$ cat config.mk
export PLATFORM = asap7
export DESIGN_NAME = pri_enum_64b
export DESIGN_NICKNAME = d
export VERILOG_FILES = /design/src/rtl/pri_enum_64b.sv
export SDC_FILE = /design/constraint.sdc
export NUM_CORES = 1
export LEC_CHECK = 0
export BUFFER_PORTS_ARGS = -buffer_cell BUFx2_ASAP7_75t_R
export CAP_MARGIN = 15
export CORE_ASPECT_RATIO = 1.1
export CORE_MARGIN = 2
export CORE_UTILIZATION = 55
export CORNER = TC
export CTS_CLUSTER_DIAMETER = 30
export DETAILED_ROUTE_END_ITERATION = 10
export GPL_TIMING_DRIVEN = 0
export MAX_ROUTING_LAYER = M5
export PLACE_DENSITY = 0.88
export SYNTH_ARGS = -nofsm -noshare
export SYNTH_HDL_FRONTEND = slang
export SYNTH_SLANG_ARGS = --single-unit
$ cat constraint.sdc
# times in ps, capacitances in fF
create_clock -name clk_i -period 500 [get_ports clk_i]
set_input_delay 100 -clock clk_i [delete_from_list [all_inputs] [get_ports clk_i]]
set_output_delay 100 -clock clk_i [all_outputs]
set_load 3 [all_outputs]
$ cat src/rtl/pri_enum_64b.sv
// Sequential set-bit enumerator: latches a 64-bit mask and hands out its set bits lowest-first.
// Optional remaining-bit counter output count_o is enabled by defining PRI_ENUM_CNT_EN.
module pri_enum_64b (
   input  logic        clk_i,
   input  logic        rst_n_i,
   input  logic        init_i,
   input  logic [63:0] data_i,
   input  logic        ready_i,
   output logic        valid_o,
   output logic [63:0] onehot_o,
   output logic [5:0]  index_o,
   output logic        last_o,
   output logic        busy_o,
   output logic        done_o
`ifdef PRI_ENUM_CNT_EN
   ,
   output logic [6:0]  count_o
`endif
);

   localparam logic [1:0] S_IDLE = 2'd0;
   localparam logic [1:0] S_RUN  = 2'd1;
   localparam logic [1:0] S_FIN  = 2'd2;

   logic [1:0]  state_q, state_d;
   logic [63:0] mask_q, mask_d;
   logic [63:0] grant_w;
   logic [63:0] rem_w;
   logic        last_w;
   logic        run_w;
   logic [5:0]  idx_w;

   assign run_w   = (state_q == S_RUN);
   assign grant_w = mask_q & (~mask_q + 64'd1);
   assign rem_w   = mask_q & (mask_q - 64'd1);
   assign last_w  = (rem_w == 64'd0);

   always_comb begin
      idx_w = 6'd0;
      for (int i = 0; i < 64; i++) begin
         if (grant_w[i]) idx_w = 6'(i);
      end
   end

   always_comb begin
      state_d = state_q;
      mask_d  = mask_q;
      case (state_q)
         S_IDLE: begin
            if (init_i) begin
               if (data_i != 64'd0) begin
                  mask_d  = data_i;
                  state_d = S_RUN;
               end else begin
                  state_d = S_FIN;
               end
            end
         end
         S_RUN: begin
            if (ready_i) begin
               if (last_w) begin
                  mask_d  = 64'd0;
                  state_d = S_FIN;
               end else begin
                  mask_d = rem_w;
               end
            end
         end
         S_FIN: state_d = S_IDLE;
         default: begin
            state_d = S_IDLE;
            mask_d  = 64'd0;
         end
      endcase
   end

   always_ff @(posedge clk_i or negedge rst_n_i) begin
      if (!rst_n_i) begin
         state_q <= S_IDLE;
         mask_q  <= 64'd0;
      end else begin
         state_q <= state_d;
         mask_q  <= mask_d;
      end
   end

   // Outputs decode registered state only; no input reaches them combinationally.
   assign valid_o  = run_w;
   assign onehot_o = run_w ? grant_w : 64'd0;
   assign index_o  = run_w ? idx_w : 6'd0;
   assign last_o   = run_w & last_w;
   assign busy_o   = (state_q != S_IDLE);
   assign done_o   = (state_q == S_FIN);

`ifdef PRI_ENUM_CNT_EN
   logic [6:0] count_q, count_d;

   function automatic logic [6:0] popcount64(input logic [63:0] v);
      logic [6:0] c;
      c = 7'd0;
      for (int i = 0; i < 64; i++) begin
         c = c + {6'd0, v[i]};
      end
      return c;
   endfunction

   always_comb begin
      count_d = count_q;
      case (state_q)
         S_IDLE:  if (init_i) count_d = popcount64(data_i);
         S_RUN:   if (ready_i) count_d = count_q - 7'd1;
         default: count_d = 7'd0;
      endcase
   end

   always_ff @(posedge clk_i or negedge rst_n_i) begin
      if (!rst_n_i) count_q <= 7'd0;
      else          count_q <= count_d;
   end

   assign count_o = count_q;
`endif

endmodule

==> summary.txt, run 1 <==
Final layout
  • Commonest non-fill, non-tap cell in the layout: BUFx2
  • Antenna diode count: 0
  • Synth-to-Final Area Change: 32.5%
  • Final #Nets: 1137
  • Share of cells above drive strength 1: 40.9%
  • Commonest non-fill, non-tap cells in the layout: 165 x BUFx2, 86 x BUFx3, 84 x INVx1

Pwr
  • PwrDens: 13700 nW/um2
  • Logic pwr share: 72.9%
  • Peak supply drop: 4.44 mV
  • Leak: 108 nW
  • Clock share of power: 7.2%
  • Sequential share of power: 20.0%
  • P_int: 0.849 mW
  • Net Sw Frac: 49.4%
  • Sw power: 0.828 mW
  • Total Power: 1.68 mW

Place
  • Port buffer count: 141
  • Routability cong.: 0.804
  • Hpwl dp: 2540 um

Worst setup path
  • Critical R2R Launch: mask_q[23]
  • CP startpoint kind: register
  • Worst EP required: 400 ps
  • Crit path kind: register to primary output
  • R2R Setup Slk: 64 ps
  • Critical path arrival: 472 ps
  • Reg2Reg Capture Point: state_q[1]
  • CP max FO: 6
  • R2R cell count: 11
  • Critical Path Sink Type: primary output

GRT
  • Gr ovfl total: 0
  • Largest net degree at the start of global routing: 67
  • First-pass GRT wire length: 5100 um
  • Tot GR Track Use: 18.8%
  • Vias in the first global route: 8998

Floorplanning
  • Die area: 288 um2
  • Core area: 162 um2
  • Die H: 17.6 um
  • Die W: 16.4 um
  • Starting Density: 56.9%
  • IO Pins: 142
  • Row Count: 49

Routing
  • # DRC: 0
  • Antenna viol nets, final: 0
  • Avg Vias per Cell: 9.12
  • TritonRoute pass-1 iters: 6
  • Drt wl/cell: 3.22 um
  • DRT iter0 DRCs: 460
  • Wirelength, routed: 3770 um
  • Routed via count: 10691

Logic synthesis
  • Syn Inst Count: 781
  • Post-Syn Area per Cell: 0.118 um2
  • Sequential area share after synthesis: 27.1%
  • Synth unique cells: 40
  • Async SR Flop Fraction: 100%
  • Post-synthesis register bit count: 66
  • Synth Warn #: 1
  • Most used DFF post-synth: DFFASRHQNx1
  • Mapped cell area: 92.3 um2

CTS
  • Worst-path clk slew: 23 ps
  • Root Driver: BUFx4
  • Inserted Clock Buffers: 9
  • H-tree depth: 3
  • CTS tree: done
  • Max clock buf depth: 2
  • Later-pin clock latency in the skew report: 66 ps
  • Clock Sinks: 66

Timing
  • Layout Skew: 4.18 ps
  • Final setup viols: 16
  • Pins over their slew limit: 0
  • Final worst path period share: 114%
  • Final hold vios: 0
  • Setup ws final: -71.8 ps
  • Slew headroom: 68.5%
  • Worst-margin pin slew: 101 ps
  • Post-route minimum period: 572 ps
  • Fmax: 1750 MHz
  • RSZ-0062 raised after global routing: yes
  • Worst Hold Slack: 43.4 ps

Outcome
  • Outcome: complete, but fails checks
  • Violated checks: negative setup slack

Run
  • Max Cap Viol: 0

Worst hold path
  • Worst min path class: primary input to asynchronous set/reset pin
stage by stage:
step | TNS, ps | std cells | worst slack [ps] | area (um2) | utilization (%)
after global placement | -150 | 1085 | -32.0 | 108 | 66.8
after detailed placement | -147 | 1085 | -30.9 | 108 | 66.8
final | -582 | 1172 | -71.8 | 122 | 75.4
after CTS | -538 | 1155 | -66.8 | 117 | 72.4
after global routing | -668 | 1172 | -77.9 | 122 | 75.4
after floorplan | 0 | 846 | 17.4 | 95.1 | -
cell type report:
class	instances	area [um2]
multi-input combinational	556	60.7
tap	98	2.86
clock inverter	1	0.0729
sequential	66	25.0
buffer	61	5.79
clock buffer	15	1.69
timing repair buffer	223	19.4
inverter	86	3.79
fill	752	39.9
tie	66	2.89
sequential cells by signal, summed over array words and instances, names as in the netlist:
| register | flops |
|---|---|
| mask_q | 64 |
| state_q | 2 |
layer usage:
layer  share of wire (%)  global-route usage [%]  vias to the layer above  routed length (um)
M7                     0                       -                        -                   0
M5                   7.5                    6.75                        0                 282
M4                    21                    5.99                      316                 786
M2                    25                    29.5                     5304                 943
M6                     0                       -                        0                   0
M1                     -                       -                     3441                   -
M3                    47                    28.4                     1630                1760
worst max-delay path: stages, from the launching register on:
cell and delay, ps:
DFFASRHQNx1 74, AND4x1 46, AND4x2 57, AND5x2 50, BUFx6f 24, AO32x1 32, OA21x2 27, AND4x1 39
NAND3x2 14, NOR2x1 13, BUFx3 23
cell usage after synthesis (all sizes together), types with 22 or more instances:
library cell	instances	area share (%)
AND2	48	4.6
AND3	80	7.6
AND4	54	6.1
AND5	24	3.4
AO21	81	7.7
AO22	34	4.8
AO32	46	5.8
BUF	72	6.4
DFFASRHQN	66	27
INV	86	4.1
NAND2	35	3.3
OA21	22	2.4
repair_timing:
action                                  in CTS  in global routing
setup buffers                               50                 26
cloned                                       4                  0
pin swaps                                   17                 26
endpoints found under the setup margin      25                 37
resized for setup                           60                 65
hold buffers                                 0                  0
power by group through the flow:
stage / clock [mW] / combinational (mW) / sequential (mW)
final: 0.120 / 1.22 / 0.335
after global placement: 0 / 1.03 / 0.350
after CTS: 0.118 / 1.15 / 0.327
after floorplan: 0 / 0.860 / 0.334
after detailed placement: 0 / 1.04 / 0.351
after global routing: 0.123 / 1.24 / 0.337
logic make-up after synthesis:
group                      count (synthesis)  share of synthesized area, %
and+or+nand+nor                          308                          32.4
AOI/OAI and AO/OA                        245                          29.5
buffers and inverters                    158                          10.5
DFF                                       66                          27.1
adders and majority gates                  3                         0.427
other                                      1                        0.0474
how the worst max path moves through the flow:
stage,startpoint,end,slack (ps),cells past startpoint
2_1_floorplan,mask_q[3],last_o,17,10
3_3_place_gp,mask_q[3],last_o,-32,10
3_5_place_dp,mask_q[3],last_o,-31,10
4_1_cts,mask_q[9],last_o,-67,11
5_1_grt,mask_q[20],last_o,-78,11
6_report,mask_q[23],last_o,-72,10
Power figures use the tool's default switching activity.
==> run 2: changes to the inputs <==
--- a/config.mk
+++ b/config.mk
@@ -16,6 +16,7 @@
 export GPL_TIMING_DRIVEN = 0
 export MAX_ROUTING_LAYER = M5
 export PLACE_DENSITY = 0.88
+export SKIP_LAST_GASP = 1
 export SYNTH_ARGS = -nofsm -noshare
 export SYNTH_HDL_FRONTEND = slang
 export SYNTH_SLANG_ARGS = --single-unit
==> run 2 against run 1 <==
  * The run still ends with negative setup slack unresolved
  * Via count fell by 1.1%
  * Clock skew grew 0.50 ps
  * Core utilization decreased by 0.24 points
  * Register-to-register slack hardly changed
  * First-iteration DRC count decreased by 7.0%
  * Total power fell by 0.32%
  * Count of clock-buffer cells in the layout unchanged
  * Sequential power is essentially flat
  * Routed wire length decreased by 0.50%
  * Fmax decreased by 0.65%
  * Sequential cell count stayed put
  * Clock power about the same
  * Critical endpoint is now index_o[3]
==> summary.txt, run 2 (synthesized netlist as in run 1, its figures left out) <==
Final layout
  • Commonest non-fill, non-tap cell in the layout: BUFx2
  • Fillers: 741
  • Commonest non-fill, non-tap cells in the layout: 168 x BUFx2, 88 x BUFx3, 84 x INVx1
  • Max FFs per register: 64
  • Antenna diode count: 0
  • Synth-to-Final Area Change: 32.1%
  • Regs by FF count: mask_q (64), state_q (2)
  • Largest Register: mask_q
  • Final #Nets: 1137
  • Share of cells above drive strength 1: 40.9%
  • Final core occ: 75.2%

Routing
  • # DRC: 0
  • Antenna viol nets, final: 0
  • Avg Vias per Cell: 9.02
  • DRT iter0 DRCs: 428
  • Drt wl/cell: 3.20 um
  • Routed via count: 10569
  • Wirelength, routed: 3760 um
  • TritonRoute pass-1 iters: 4

Worst setup path
  • Cell family with most CP delay: simple AND/OR/NAND/NOR gates
  • Critical Path Sink Type: primary output
  • CP startpoint: mask_q[20]
  • Worst EP required: 400 ps
  • Crit path cell chain: BUFx6f > AND4x1 > AND4x2 > BUFx6f > AND4x2 > INVx2 > OR3x1 > AND3x2 > NAND3x1 > OA31x2 > BUFx2
  • Critical R2R Launch: mask_q[20]
  • Crit path largest cell delay: 61 ps
  • CP startpoint kind: register
  • Crit path kind: register to primary output
  • Critical path arrival: 476 ps
  • CP max FO: 6
  • CP max stage cell: DFFASRHQNx1
  • Worst path bufs/invs: 4

Pwr
  • Peak supply drop: 4.46 mV
  • Leak: 107 nW
  • PwrDens: 13700 nW/um2

Floorplanning
  • Die area: 288 um2
  • Row Count: 49
  • IO Pins: 142
  • Starting Density: 56.9%
  • Die W: 16.4 um
  • Core area: 162 um2
  • Die H: 17.6 um

Place
  • Routability cong.: 0.804
  • Hpwl dp: 2540 um
  • Port buffer count: 141

CTS
  • Root Driver: BUFx4
  • Later-pin clock latency in the skew report: 68 ps
  • # hold bufs at CTS: 0
  • Inserted Clock Buffers: 9
  • Max clock buf depth: 2
  • H-tree depth: 3
  • Clock Sinks: 66
  • Worst-path clk slew: 23 ps
  • CTS tree: done

Worst hold path
  • Worst min path class: primary input to asynchronous set/reset pin

Timing
  • Setup ws final: -75.5 ps
  • Final setup viols: 18
  • Pins over their slew limit: 0
  • Final worst path period share: 115%
  • RSZ-0062 raised after global routing: yes
  • Post-route minimum period: 576 ps
  • Setup TNS: -615 ps
  • Final hold vios: 0
  • Worst-margin pin slew: 98.2 ps
  • Fmax: 1740 MHz
  • Slew headroom: 69.3%
  • Layout Skew: 4.67 ps

Run
  • Max Cap Viol: 0

GRT
  • First-pass GRT wire length: 5100 um
  • Tot GR Track Use: 18.8%
  • Gr ovfl total: 0
  • Largest net degree at the start of global routing: 67
  • Vias in the first global route: 8993

Outcome
  • Violated checks: negative setup slack
  • Outcome: complete, but fails checks
run 2: cell count changes in the layout (fill, tap and decap cells not counted):
cell    previous run  this run
AND2x2            41        42
AND2x4             7         6
BUFx2            165       168
BUFx3             86        88
BUFx6f            30        25
run 2: path summary, 6_finish.rpt:
kind                            slack [ps]    endpoint  cells past startpoint
max in group asynchronous              377  mask_q[15]                      2
worst min register to register          82  mask_q[60]                      2
min in group clk_i                      52  mask_q[10]                      2
worst max register to register          63  state_q[1]                     12
worst max-delay path                   -76  index_o[3]                     11
worst min-delay path                    41  mask_q[38]                      1
run 2: timing repair:
| action | 4_1_cts | 5_1_grt |
|---|---|---|
| cloned | 4 | 0 |
| setup endpoints to repair | 25 | 36 |
| setup buffers | 50 | 26 |
| gates resized for setup | 58 | 58 |
| pin swaps | 17 | 26 |
run 2: area by class of cell:
cell class,count,area (um2),area share (%)
clock inverter,1,0.0729,0.0598
multi-input combinational,556,60.7,49.8
inverter,86,3.79,3.11
buffer,61,5.79,4.75
tap,98,2.86,2.34
timing repair buffer,223,19.1,15.7
sequential,66,25.0,20.5
tie,66,2.89,2.37
clock buffer,15,1.69,1.39
run 2: worst register-to-register path: cells and delay by family, from the launching register on:
family / cells / stage delay [ps]
AOI/OAI and AO/OA: 2 / 36
and+or+nand+nor: 6 / 236
DFF: 1 / 61
buffers and inverters: 4 / 88
run 2: per-layer routing:
layer / vias to the layer above / wire, um / GRT usage (%) / part of all wire (%)
M7: - / 0 / - / 0
M6: 0 / 0 / - / 0
M5: 0 / 303 / 6.75 / 8.1
M4: 267 / 768 / 6.00 / 20
M3: 1537 / 1740 / 28.3 / 46
M2: 5324 / 946 / 29.5 / 25
M1: 3441 / - / - / -
run 2: power by group:
part	switching [mW]	internal, mW
sequential	0.0744	0.260
combinational	0.692	0.524
clock	0.0603	0.0605
total	0.827	0.845
run 2: through the flow:
stage                     setup slack, ps  cells  cell area, um2  hold WS [ps]  power (mW)
final                               -75.5   1172             122          40.9        1.67
after global routing                -78.8   1172             122          41.1        1.69
after CTS                           -66.8   1155             117          52.8        1.60
after detailed placement            -30.9   1085             108          81.5        1.39
after global placement              -32.0   1085             108          80.0        1.38
after floorplan                      17.4    846            95.1          76.2        1.19
==> run 3: changes to the inputs <==
--- a/config.mk
+++ b/config.mk
@@ -20,3 +20,4 @@
 export SYNTH_ARGS = -nofsm -noshare
 export SYNTH_HDL_FRONTEND = slang
 export SYNTH_SLANG_ARGS = --single-unit
+export TNS_END_PERCENT = 100
==> constraint.sdc (replaced) <==
# times in ps, capacitances in fF
create_clock -name clk_i -period 530 [get_ports clk_i]
set_input_delay 106 -clock clk_i [delete_from_list [all_inputs] [get_ports clk_i]]
set_output_delay 106 -clock clk_i [all_outputs]
set_load 3 [all_outputs]
==> run 3 against run 2 <==
  * The flow still finishes with violations (negative setup slack)
  * Clock power decreased by 6%
  * Non-clock buffer count decreased by 6
  * Die area unchanged
  * Critical path depth decreased by 1
  * Sequential cell count unchanged
  * Critical path type unchanged
  * Largest cell class unchanged
  * Largest power group unchanged
==> summary.txt, run 3 (synthesized netlist as in run 1, its figures left out) <==
Worst setup path
  • Crit path cell chain: AND4x1 > AND4x2 > BUFx6f > AND4x2 > INVx2 > OR3x1 > AND3x2 > NAND3x1 > OA31x2 > BUFx2
  • Crit path kind: register to primary output
  • Cell family with most CP delay: simple AND/OR/NAND/NOR gates
  • Worst path bufs/invs: 3
  • Reg2Reg Capture Point: state_q[1]
  • Most used cell along the critical path: AND4x2
  • Critical R2R Launch: mask_q[19]
  • CP startpoint kind: register
  • CP max FO: 6
  • Critical Path Sink Type: primary output
  • CP max stage cell: DFFASRHQNx1
  • Crit path largest cell delay: 81 ps
  • R2R Setup Slk: 95 ps
  • Worst EP required: 424 ps
  • Critical path arrival: 474 ps
  • R2R cell count: 11

Routing
  • TritonRoute pass-1 iters: 4
  • Drt wl/cell: 3.10 um
  • Antenna viol nets, final: 0
  • Avg Vias per Cell: 9.00
  • Routed via count: 10499
  • DRT iter0 DRCs: 433
  • Wirelength, routed: 3620 um
  • # DRC: 0

Final layout
  • Share of cells above drive strength 1: 39.9%
  • Final core occ: 73.7%
  • Regs by FF count: mask_q (64), state_q (2)
  • Fillers: 804
  • Commonest non-fill, non-tap cells in the layout: 182 x BUFx2, 85 x INVx1, 81 x AO21x1
  • Non-Filler Instances: 1166
  • Synth-to-Final Area Change: 29.5%
  • Antenna diode count: 0
  • Commonest non-fill, non-tap cell in the layout: BUFx2
  • Final #Nets: 1131
  • Largest Register: mask_q
  • Max FFs per register: 64

Timing
  • Slew headroom: 67.4%
  • Final setup viols: 9
  • RSZ-0062 raised after global routing: yes
  • Final hold vios: 0
  • Fmax: 1720 MHz
  • Post-route minimum period: 580 ps
  • Pins over their slew limit: 0
  • Worst-margin pin slew: 104 ps
  • Layout Skew: 4.11 ps
  • Setup ws final: -50.0 ps
  • Final worst path period share: 109%

Pwr
  • P_int: 0.796 mW
  • PwrDens: 13100 nW/um2
  • Peak supply drop: 4.10 mV
  • Leak: 101 nW
  • Sequential share of power: 20.1%
  • Net Sw Frac: 49.1%
  • Clock share of power: 7.3%
  • Total Power: 1.56 mW
  • Sw power: 0.768 mW
  • Logic pwr share: 72.6%

Floorplanning
  • Starting Density: 56.9%
  • Die W: 16.4 um
  • Die H: 17.6 um
  • Die area: 288 um2
  • IO Pins: 142
  • Row Count: 49
  • Core area: 162 um2

Place
  • Port buffer count: 141
  • Inst Count DP: 1085
  • Routability cong.: 0.804
  • Dpl ws: -6.88 ps
  • Hpwl dp: 2540 um

GRT
  • First-pass GRT wire length: 5090 um
  • Largest net degree at the start of global routing: 67
  • Vias in the first global route: 8965
  • Tot GR Track Use: 18.7%
  • Gr ovfl total: 0

CTS
  • CTS tree: done
  • Root Driver: BUFx4
  • Inserted Clock Buffers: 9
  • Worst-path clk slew: 23 ps
  • Max clock buf depth: 2
  • Clock Sinks: 66
  • Later-pin clock latency in the skew report: 67 ps
  • H-tree depth: 3

Run
  • Max Cap Viol: 0

Outcome
  • Violated checks: negative setup slack
  • Outcome: complete, but fails checks

Worst hold path
  • Worst min path class: primary input to asynchronous set/reset pin
-- run 3: worst max-delay path by stage --
stage / start / end / slack (ps) / cells after the start
5_1_grt: mask_q[14] / last_o / -54 / 12
3_3_place_gp: mask_q[3] / last_o / -8 / 10
3_5_place_dp: mask_q[3] / last_o / -7 / 10
6_report: mask_q[19] / index_o[3] / -50 / 10
2_1_floorplan: mask_q[3] / last_o / 41 / 10
4_1_cts: mask_q[9] / last_o / -43 / 11
-- run 3: per-layer routing --
| metal | vias to the layer above | global-route usage [%] | wire length (um) |
|---|---|---|---|
| M1 | 3429 | - | - |
| M5 | 0 | 6.44 | 276 |
| M4 | 286 | 6.14 | 770 |
| M3 | 1541 | 28.4 | 1650 |
| M2 | 5243 | 29.4 | 917 |
| M7 | - | - | 0 |
| M6 | 0 | - | 0 |
-- run 3: per-stage QoR --
stage	TNS, ps	hold slack [ps]	cell area, um2
after floorplan	0	76.2	95.1
after global placement	-18.6	80.0	108
after detailed placement	-17.9	81.5	108
after CTS	-271	58.8	117
after global routing	-360	47.8	120
final	-322	46.6	120
-- run 3: power by group through the flow --
| stage | Sequential, mW | Combinational (mW) | Clock [mW] |
|---|---|---|---|
| after floorplan | 0.315 | 0.811 | 0 |
| after global placement | 0.330 | 0.971 | 0 |
| after detailed placement | 0.331 | 0.980 | 0 |
| after CTS | 0.309 | 1.09 | 0.112 |
| after global routing | 0.318 | 1.15 | 0.116 |
| final | 0.314 | 1.13 | 0.114 |
-- run 3: area by class of cell --
type / instances / area [um2] / area share (%)
Tie cell: 66 / 2.89 / 2.41
Inverter: 86 / 3.78 / 3.16
Clock inverter: 1 / 0.0729 / 0.0610
Timing Repair Buffer: 216 / 17.7 / 14.8
Multi-Input combinational cell: 556 / 59.8 / 50.0
Sequential cell: 66 / 25.0 / 20.9
Tap cell: 98 / 2.86 / 2.39
Clock buffer: 15 / 1.69 / 1.41
Buffer: 62 / 5.76 / 4.82
-- run 3: what timing repair did --
| action | CTS | global route |
|---|---|---|
| pin swaps | 17 | 14 |
| setup buffers | 49 | 21 |
| setup endpoints to repair | 16 | 14 |
| hold buffers | 0 | 0 |
| resized for setup | 51 | 27 |
| gates cloned | 4 | 0 |
